$ cat config.mk
export PLATFORM = ihp-sg13g2
export DESIGN_NAME = spi_slave
export DESIGN_NICKNAME = d
export VERILOG_FILES = /design/src/rtl/spi_pkg.sv /design/src/rtl/spi_sync_edge.sv /design/src/rtl/spi_slave.sv
export SDC_FILE = /design/constraint.sdc
export NUM_CORES = 1
export LEC_CHECK = 0
export BUFFER_PORTS_ARGS = -buffer_cell sg13g2_buf_2
export CAP_MARGIN = 20
export CORE_MARGIN = 22
export CORE_UTILIZATION = 49
export DETAILED_ROUTE_END_ITERATION = 10
export PLACE_DENSITY = 0.8
export RECOVER_POWER = 50
export SYNTH_ARGS = -nofsm -noshare
export SYNTH_HDL_FRONTEND = slang
export SYNTH_SLANG_ARGS = --single-unit
$ cat constraint.sdc
create_clock -name clk -period 0.9 [get_ports clk]
set_input_delay 0.18 -clock clk [delete_from_list [all_inputs] [get_ports clk]]
set_output_delay 0.18 -clock clk [all_outputs]
set_load 0.03 [all_outputs]
$ cat src/rtl/spi_pkg.sv
// Shared SPI definitions: frame width and state encodings for the 16-bit master and slave.
package spi_pkg;

  localparam int unsigned SPI_FRAME_BITS = 16;

  typedef enum logic [1:0] {
    WAIT_HI,
    IDLE,
    SHIFT
  } spi_slv_state_t;

  typedef enum logic [1:0] {
    M_IDLE,
    M_FRONT,
    M_XFER,
    M_BACK
  } spi_mst_state_t;

endpackage

$ cat src/rtl/spi_sync_edge.sv
// N-stage synchronizer for an asynchronous input, with rise/fall detection on the synced level.
module spi_sync_edge #(
  parameter int unsigned STAGES  = 2,
  parameter logic        RST_VAL = 1'b1
) (
  input  logic clk_i,
  input  logic rst_i,
  input  logic d_i,
  output logic sync_o,
  output logic rise_o,
  output logic fall_o
);

  logic [STAGES-1:0] sync_q;
  logic              prev_q;

  always_ff @(posedge clk_i) begin
    if (rst_i) begin
      sync_q <= {STAGES{RST_VAL}};
      prev_q <= RST_VAL;
    end else begin
      sync_q <= {sync_q[STAGES-2:0], d_i};
      prev_q <= sync_q[STAGES-1];
    end
  end

  assign sync_o = sync_q[STAGES-1];
  assign rise_o = sync_q[STAGES-1] & ~prev_q;
  assign fall_o = ~sync_q[STAGES-1] & prev_q;

endmodule

$ cat src/rtl/spi_slave.sv
// Mode-0 SPI slave: oversampled SCLK/SS_n/MOSI, receives a command and returns tx_data in the same frame.
// Optional: define SPI_SLAVE_MISO_TRISTATE_EN to float MISO outside SHIFT and during reset.
module spi_slave
  import spi_pkg::*;
#(
  parameter int unsigned SYNC_STAGES = 2,
  parameter int unsigned FRAME_BITS  = SPI_FRAME_BITS
) (
  input  logic                  clk,
  input  logic                  rst,
  input  logic                  SS_n,
  input  logic                  SCLK,
  input  logic                  MOSI,
  output logic                  MISO,
  input  logic [FRAME_BITS-1:0] tx_data,
  output logic [FRAME_BITS-1:0] rx_data,
  output logic                  rx_rdy,
  output logic                  frame_err,
  output logic                  busy
);

  localparam int unsigned CW = $clog2(FRAME_BITS + 2);
  localparam int unsigned SW = $clog2(SYNC_STAGES + 1);
  localparam logic [CW-1:0] CNT_LAST = CW'(FRAME_BITS - 1);
  localparam logic [CW-1:0] CNT_FULL = CW'(FRAME_BITS);
  localparam logic [CW-1:0] CNT_SAT  = CW'(FRAME_BITS + 1);
  localparam logic [SW-1:0] SETTLE_MAX = SW'(SYNC_STAGES);

  logic ss_sync, ss_rise, ss_fall;
  logic sclk_sync_unused, sclk_rise, sclk_fall;
  logic [SYNC_STAGES-1:0] mosi_sync_q;
  logic mosi_sync;

  spi_sync_edge #(.STAGES(SYNC_STAGES), .RST_VAL(1'b1)) u_ss_sync (
    .clk_i  (clk),
    .rst_i  (rst),
    .d_i    (SS_n),
    .sync_o (ss_sync),
    .rise_o (ss_rise),
    .fall_o (ss_fall)
  );

  spi_sync_edge #(.STAGES(SYNC_STAGES), .RST_VAL(1'b1)) u_sclk_sync (
    .clk_i  (clk),
    .rst_i  (rst),
    .d_i    (SCLK),
    .sync_o (sclk_sync_unused),
    .rise_o (sclk_rise),
    .fall_o (sclk_fall)
  );

  always_ff @(posedge clk) begin
    if (rst) mosi_sync_q <= '0;
    else     mosi_sync_q <= {mosi_sync_q[SYNC_STAGES-2:0], MOSI};
  end
  assign mosi_sync = mosi_sync_q[SYNC_STAGES-1];

  spi_slv_state_t        state_q, state_d;
  logic [FRAME_BITS-1:0] shreg_q, shreg_d;
  logic [FRAME_BITS-1:0] rx_data_q, rx_data_d;
  logic [CW-1:0]         cnt_q, cnt_d;
  logic [SW-1:0]         settle_q, settle_d;
  logic                  mosi_smpl_q, mosi_smpl_d;
  logic                  rx_rdy_q, rx_rdy_d;
  logic                  frame_err_q, frame_err_d;

  always_ff @(posedge clk) begin
    if (rst) begin
      state_q     <= WAIT_HI;
      shreg_q     <= '0;
      rx_data_q   <= '0;
      cnt_q       <= '0;
      settle_q    <= '0;
      mosi_smpl_q <= 1'b0;
      rx_rdy_q    <= 1'b0;
      frame_err_q <= 1'b0;
    end else begin
      state_q     <= state_d;
      shreg_q     <= shreg_d;
      rx_data_q   <= rx_data_d;
      cnt_q       <= cnt_d;
      settle_q    <= settle_d;
      mosi_smpl_q <= mosi_smpl_d;
      rx_rdy_q    <= rx_rdy_d;
      frame_err_q <= frame_err_d;
    end
  end

  always_comb begin
    state_d     = state_q;
    shreg_d     = shreg_q;
    rx_data_d   = rx_data_q;
    cnt_d       = cnt_q;
    settle_d    = settle_q;
    mosi_smpl_d = mosi_smpl_q;
    rx_rdy_d    = 1'b0;
    frame_err_d = 1'b0;
    unique case (state_q)
      WAIT_HI: begin
        // Synchronizers come out of reset preset high; trust ss_sync only once real samples reach it.
        if (settle_q != SETTLE_MAX) settle_d = settle_q + 1'b1;
        else if (ss_sync)           state_d  = IDLE;
      end
      IDLE: begin
        if (ss_fall) begin
          shreg_d = tx_data;
          cnt_d   = '0;
          state_d = SHIFT;
        end
      end
      SHIFT: begin
        if (ss_rise) begin
          if (cnt_q == CNT_FULL) begin
            rx_data_d = {shreg_q[FRAME_BITS-2:0], mosi_smpl_q};
            rx_rdy_d  = 1'b1;
          end else begin
            frame_err_d = 1'b1;
          end
          state_d = IDLE;
        end else if (sclk_rise) begin
          mosi_smpl_d = mosi_sync;
          if (cnt_q != CNT_SAT) cnt_d = cnt_q + 1'b1;
        end else if (sclk_fall && cnt_q != '0 && cnt_q <= CNT_LAST) begin
          shreg_d = {shreg_q[FRAME_BITS-2:0], mosi_smpl_q};
        end
      end
      default: state_d = WAIT_HI;
    endcase
  end

  assign rx_data   = rx_data_q;
  assign rx_rdy    = rx_rdy_q;
  assign frame_err = frame_err_q;
  assign busy      = (state_q == SHIFT);

`ifdef SPI_SLAVE_MISO_TRISTATE_EN
  assign MISO = (state_q == SHIFT && !rst) ? shreg_q[FRAME_BITS-1] : 1'bz;
`else
  assign MISO = (state_q == SHIFT) ? shreg_q[FRAME_BITS-1] : 1'b0;
`endif

endmodule

==> results.txt, run 1 <==
- The run finished, with violations left.
- The checks that failed: negative setup slack.
- The number of antenna violations at the first check in global routing is 0.
* Data required time of the worst path: 980 ps
- Number of buffers inserted during clock tree synthesis: 9
- Combinational Power Share: 0.105
- STA classifies the critical path startpoint as a flop.
- In the finished design, the share of the clock period the worst path needs comes to 1.227.
* Register bit total from synthesis: 52
- Iteration-0 DRC count of the detailed router: 208
- Fraction of post-synthesis cell area in the top cell type by area: 0.5541
- Input and output buffers added on the ports amount to 40.
- In the final design database the tool counted 437 nets.
- Detailed routing placed a total of 3.862 mm of wire on Metal3.
- Switching Share: 0.1687
* Category of the worst setup path capture point: flop
- The later pin in the worst-skew pair is clocked with a latency of 240 ps.
* Routed wl Metal4: 615 µm
* Starting utilization of the core area: 0.5043
* Vias per cell: 5.620
* Overall fraction of global-route tracks in use: 0.06232
* Type of the most critical hold path: input pin to flop
- In this run the worst path has a maximum fanout of 8.
* Maximum clock insertion buffer count: 2
- In the final layout, the share of cells above drive strength 1 is 0.3088.
* Syn-to-layout area delta: 40.53%
* Gpl congestion: 0.4998
- Placed Area: 5694 µm²
* Max capacitance violation total: 0
- Final Max Slew Viols: 0
- Top library cells by usage in the layout, fill and taps aside: sg13g2_tiehi (52), sg13g2_dfrbpq_1 (47), sg13g2_buf_1 (44)
* Unrepaired setup endpoints after global routing: true
- Die extent in x: 140.9 µm
* Die span in y: 140.9 µm
- Cell at the root of the clock tree: sg13g2_buf_4
- The share of the Yosys chip area taken by registers is 0.5541.
- Library cell occupying the most area in the post-synthesis netlist: sg13g2_dfrbpq_1
- In this run the core area contains 25 standard-cell rows.
- Total global routing overflow: 0
- Leak: 0.2119 µW
* Transition time at the pin with the least slew margin: 220.6 ps
- Final standard cell area without fillers: 6461 µm²
- Final standard cell utilization of the core: 0.7087
- Clock Sink Count: 52
- Global-route wire length before repair: 13.86 mm
* Clock slew at reported path FFs: 50 ps
* Per-instance average area after synthesis: 17.42 µm²
- CTS tree: done
- The completed layout was analyzed and its total power is 4745 µW.
- Length of routed wiring on Metal2: 5.706 mm
- Across the VDD grid, the largest voltage drop is 6.370 mV.
- Drt first pass iters: 4
- The max-fanout violation count is 0.
* Internal Pwr Total: 3944 µW
- Number of vias after detailed routing: 2366
* Post-Synthesis Cells: 264
- In this run the tightest slew margin relative to its limit is 0.9120.
- Synth Cell Area: 4598 µm²
* Total wirelength of the detailed-routed design: 10.19 mm
- Summed over all nets, the switching power comes to 800.6 µW.
- For this run, the number of Yosys warnings is 1.
- The number of global-route vias before repair is 2259.
- Post-route minimum period: 1104 ps
* DP HPWL: 6.764 mm
- The hold violation count in the final report was 0.
- Top area cells in the synthesized netlist: sg13g2_dfrbpq_1 (55%), sg13g2_mux2_1 (6.7%), sg13g2_nand2_1 (6.0%), sg13g2_a221oi_1 (5.7%), sg13g2_a21oi_1 (4.7%)
- The critical path is of the flop to flop type.
- Worst clock skew: 9.086 ps
- Hold-fix buffers at CTS: 0
- Routed WL per cell: 24.19 µm
- Boundary pin count: 41
- DRC: 0
- In this run the remaining antenna-violating nets after routing total 0.
* H-tree depth: 3
- The core region is 9117 µm².
* Number of well-tap cells placed: 0
* Die Outline Area: 19840 µm²
- WP data arrival: 1190 ps
- The share of total power dissipated in the clock network is 0.197.
* Maximum number of pins on one net before global-route repair: 9
- Most common library cell in the layout ignoring fill and taps: sg13g2_tiehi
- Setup slack on the critical path of the routed design comes to -204.3 ps.
- The share of total power dissipated in sequential elements is 0.697.
* Primary flip-flop cell chosen by synthesis mapping: sg13g2_dfrbpq_1
- Static timing analysis puts the maximum clock frequency at 0.9056 GHz.
* Setup-violating endpoint count in the final report: 43
- ANT cells: 0
* Final-layout fill cell count: 406
* Post-synth cell types: 29
* Power per Cell Area: 734.4 nW/µm²
power by group through the flow:
stage / registers [µW] / logic (µW) / clock network, µW
finish: 3310 / 499 / 937
global placement: 3350 / 384 / 0
detailed placement: 3350 / 397 / 0
floorplan: 3340 / 283 / 0
CTS: 3300 / 441 / 957
global route: 3310 / 543 / 1040
layout make-up:
type | count | area, µm² | share of cell area
Tie cell | 52 | 377.4 | 0.05841
Inverter | 22 | 121.6 | 0.01881
Timing Repair Buffer | 108 | 1276 | 0.1974
Clock inverter | 4 | 21.77 | 0.003370
Sequential cell | 52 | 2556 | 0.3957
Multi-Input combinational cell | 171 | 1956 | 0.3027
Clock buffer | 12 | 152.4 | 0.02359
Yosys cell counts (2+ instances only):
cell,n
sg13g2_a21o_1,2
sg13g2_a21oi_1,24
sg13g2_a221oi_1,18
sg13g2_a22oi_1,2
sg13g2_and2_1,2
sg13g2_buf_1,11
sg13g2_buf_2,4
sg13g2_buf_4,3
sg13g2_dfrbpq_1,52
sg13g2_inv_1,21
sg13g2_mux2_1,17
sg13g2_nand2_1,38
sg13g2_nand2b_1,5
sg13g2_nand3_1,3
sg13g2_nand3b_1,5
sg13g2_nand4_1,3
sg13g2_nor2_1,23
sg13g2_nor2b_1,8
sg13g2_nor3_1,3
sg13g2_o21ai_1,5
sg13g2_or2_1,7
logic make-up after synthesis:
kind of cell | Yosys count | synth area share
compound gates | 51 | 0.1243
xor+xnor | 1 | 0.003157
buf+inv | 40 | 0.06117
flops | 52 | 0.5541
mux | 17 | 0.06709
other cells | 1 | 0.001579
simple gates | 102 | 0.1886
critical path, cell delays in order, from the launching register on:
cell	delay, ps
sg13g2_dfrbpq_2	200
sg13g2_nor4_2	230
sg13g2_nand3b_1	160
sg13g2_nand2_2	90
sg13g2_buf_8	110
sg13g2_a221oi_1	170
state kept, by name, summed over array words and instances, names as in the netlist:
register,count
cnt_q,5
frame_err,1
mosi_smpl_q,1
mosi_sync_q,2
rx_data,16
rx_rdy,1
settle_q,2
shreg_q,16
state_q,2
u_sclk_sync.prev_q,1
u_sclk_sync.sync_q,2
u_ss_sync.prev_q,1
u_ss_sync.sync_q,2
through the flow:
step | setup WS [ps] | cells | setup TNS, ps | hold WS, ps
floorplan | -94.61 | 315 | -1709 | 246.4
global placement | -150.3 | 392 | -4405 | 249.1
detailed placement | -153.1 | 392 | -5327 | 259.7
CTS | -156.9 | 416 | -5098 | 86.98
global route | -257.7 | 421 | -8954 | 67.25
finish | -204.3 | 421 | -6559 | 97.05
worst paths after layout:
kind	from	depth (start not counted)	slack [ps]	endpoint
max	cnt_q[2]	5	-200	shreg_q[13]
min	MOSI	2	100	mosi_sync_q[0]
max reg2reg	cnt_q[2]	5	-200	shreg_q[13]
min reg2reg	mosi_sync_q[0]	1	270	mosi_sync_q[1]
repair_timing:
action	4_1_cts	5_1_grt
pin swaps	20	35
resized for setup	39	50
endpoints found under the setup margin	43	44
setup buffers	8	5
endpoints found under the hold margin	0	0
routing by layer:
metal / vias up / track usage / part of all wire
Metal3: 92 / 0.08691 / 0.38
Metal1: 1202 / - / -
Metal2: 1072 / 0.1709 / 0.56
Metal4: 0 / 0.002612 / 0.060
Metal5: - / 0 / 0
No activity file was read; power rests on OpenSTA's default activity.
==> run 2, diff against run 1 <==
Settings changed: CORE_UTILIZATION 49 to 30, MAX_ROUTING_LAYER set to Metal4, PLACE_DENSITY 0.8 to 0.55.
==> results.txt, run 2 (same netlist as run 1, synthesis figures left out) <==
- The run finished, with violations left.
* Violations in the final reports: negative setup slack
- Final antenna-violating net count: 0
* Routed WL per cell: 22.03 µm
* Data required time of the worst path: 1010 ps
* Fraction of layout cells with a size suffix above 1: 0.3295
- After clock tree synthesis, the clock-pin slew on the worst setup and hold paths is 60 ps.
* Final Max Slew Viols: 0
* Boundary pin count: 41
* Startpoint class of the critical path: flop
* Syn-to-layout area delta: 42.42%
- H-tree depth: 3
* Total wirelength of the detailed-routed design: 9.496 mm
- On the worst path, the slowest cell contributes a delay of 190 ps.
- Number of global-route vias before repair: 2365
- Die Outline Area: 28160 µm²
- Hold Worst Slack: 87.21 ps
- Iteration-0 DRC count of the detailed router: 118
- Total placed cells including tap cells: 398
- Summed over all cells, the static leakage comes to 0.5544 µW.
- For the finished layout, the period the worst path requires is 1085 ps.
* Drt first pass iters: 4
- In this run the horizontal extent of the chip is 167.8 µm.
* Number of vias after detailed routing: 2184
- Initial antenna violation count: 0
* Number of failing hold endpoints at the final stage: 0
* Maximum clock insertion buffer count: 2
- The max-fanout violation count was 0.
- The design draws 4734 µW.
* Vias per cell: 5.067
* Category of the most critical setup path: flop to flop
- The later pin in the worst-skew pair is clocked with a latency of 240 ps.
- Buffers placed on the I/O ports in this run total 40.
- Setup-violating endpoint count in the final report: 40
- Walking the worst path, the cells encountered are nand2b_1 -> inv_2 -> a22oi_1 -> a21o_1 -> buf_8 -> buf_1 -> a221oi_1.
- The number of buffers and inverters on the critical path is 3.
- At the end of the flow, the number of nets in the layout was 447.
- Summed over all layers, the global routing overflow is 0.
- Maximum number of pins on one net before global-route repair: 9
* Overall fraction of global-route tracks in use: 0.06464
- CTS saw 52 sinks.
* Gpl congestion: 0.6093
* Most common library cell in the layout ignoring fill and taps: sg13g2_buf_1
- Dividing total power by cell area gives a power density of 722.9 nW/µm².
- The region available for standard cell placement spans 14920 µm².
* Peak Freq: 0.9213 GHz
* Type of the most critical hold path: input pin to flop
- Setup repair after global routing could not meet its margin everywhere.
- TritonCTS built the clock tree.
- The library cells used most frequently in the layout, excluding fill and tap cells, are sg13g2_buf_1 (58), sg13g2_tiehi (52), sg13g2_dfrbpq_1 (44).
- In this run the clock root is driven by a sg13g2_buf_4.
- Final standard cell utilization of the core: 0.4388
- Worst clock skew: 8.717 ps
* ANT cells: 0
* Kind of cell adding the most delay to the critical path: compound AO/OA/AOI/OAI gates
- The worst-case IR drop observed on VDD is 7.420 mV.
- FP Rows: 32
- DRC: 0
- In this run the worst path has a maximum fanout of 7.
- The floorplan step set the die height to 167.8 µm.
* Max capacitance violation total: 0
- Category of the worst setup path capture point: flop
- For the pin with the worst max-slew slack, the measured transition is 208.8 ps.
- Once detailed placement completed, the half-perimeter wirelength came to 6.997 mm.
- Buffers inserted during clock tree synthesis total 9.
- Worst slack at placement: -203.9 ps
* Cell type of the slowest stage on the worst timing path: sg13g2_dfrbpq_2
- WP data arrival: 1200 ps
* Number of well-tap cells placed: 0
- The first global-routing pass estimated 14.80 mm of wire.
* Period utilisation layout: 1.206
- Max_slew headroom: 0.9167
- The initial utilization of the core area, before any placement, comes to 0.3081.
- After the flow finishes, the layout carries non-filler instances totaling 431.
- Final worst slack: -185.4 ps
==> run 2: cell count changes in the layout (fill, tap and decap cells not counted), sizes merged <==
cell and delta:
buf +10
==> run 2: worst register-to-register path, stage delays in order, from the launching register on <==
cell and delay [ps]:
sg13g2_dfrbpq_2 190, sg13g2_nand2b_1 100, sg13g2_inv_2 70, sg13g2_a22oi_1 130
sg13g2_a21o_1 190, sg13g2_buf_8 110, sg13g2_buf_1 70, sg13g2_a221oi_1 120
==> run 2: report_power, final <==
part	switching, µW	internal [µW]
clock network	532	420
registers	55.3	3250
logic	212	264
total	799	3930
==> run 2: cell type report <==
| type | count | area [µm²] |
|---|---|---|
| Fill cell | 933 | 8373 |
| Clock inverter | 4 | 21.77 |
| Timing Repair Buffer | 118 | 1303 |
| Inverter | 22 | 121.6 |
| Tie cell | 52 | 377.4 |
| Multi-Input combinational cell | 171 | 2010 |
| Clock buffer | 12 | 152.4 |
| Sequential cell | 52 | 2562 |
==> run 2: timing repair <==
action,in CTS,in global routing
endpoints found under the hold margin,0,0
endpoints found under the setup margin,43,44
resized for setup,65,42
pin swaps,18,31
setup buffers,17,5
hold buffers,0,0
==> run 2: worst paths after layout <==
path | endpoint | cells after the start | slack (ps) | startpoint
worst max-delay path | shreg_q[8] | 7 | -190 | state_q[0]
worst min register to register | mosi_sync_q[1] | 1 | 260 | mosi_sync_q[0]
worst max register to register | shreg_q[8] | 7 | -190 | state_q[0]
worst min-delay path | mosi_sync_q[0] | 2 | 90 | MOSI
==> run 2: metal layers <==
layer | vias up | track usage | wire length, µm
Metal1 | 1220 | - | -
Metal2 | 929 | 0.1178 | 5400
Metal3 | 35 | 0.07340 | 3876
Metal4 | 0 | 0 | 218
Metal5 | - | - | 0
==> run 2: stage by stage <==
stage	setup TNS (ps)	instance area (µm²)
floorplan	-1709	5077
detailed placement	-5618	5734
global placement	-5289	5734
global route	-8144	6548
CTS	-4943	6334
finish	-5822	6548
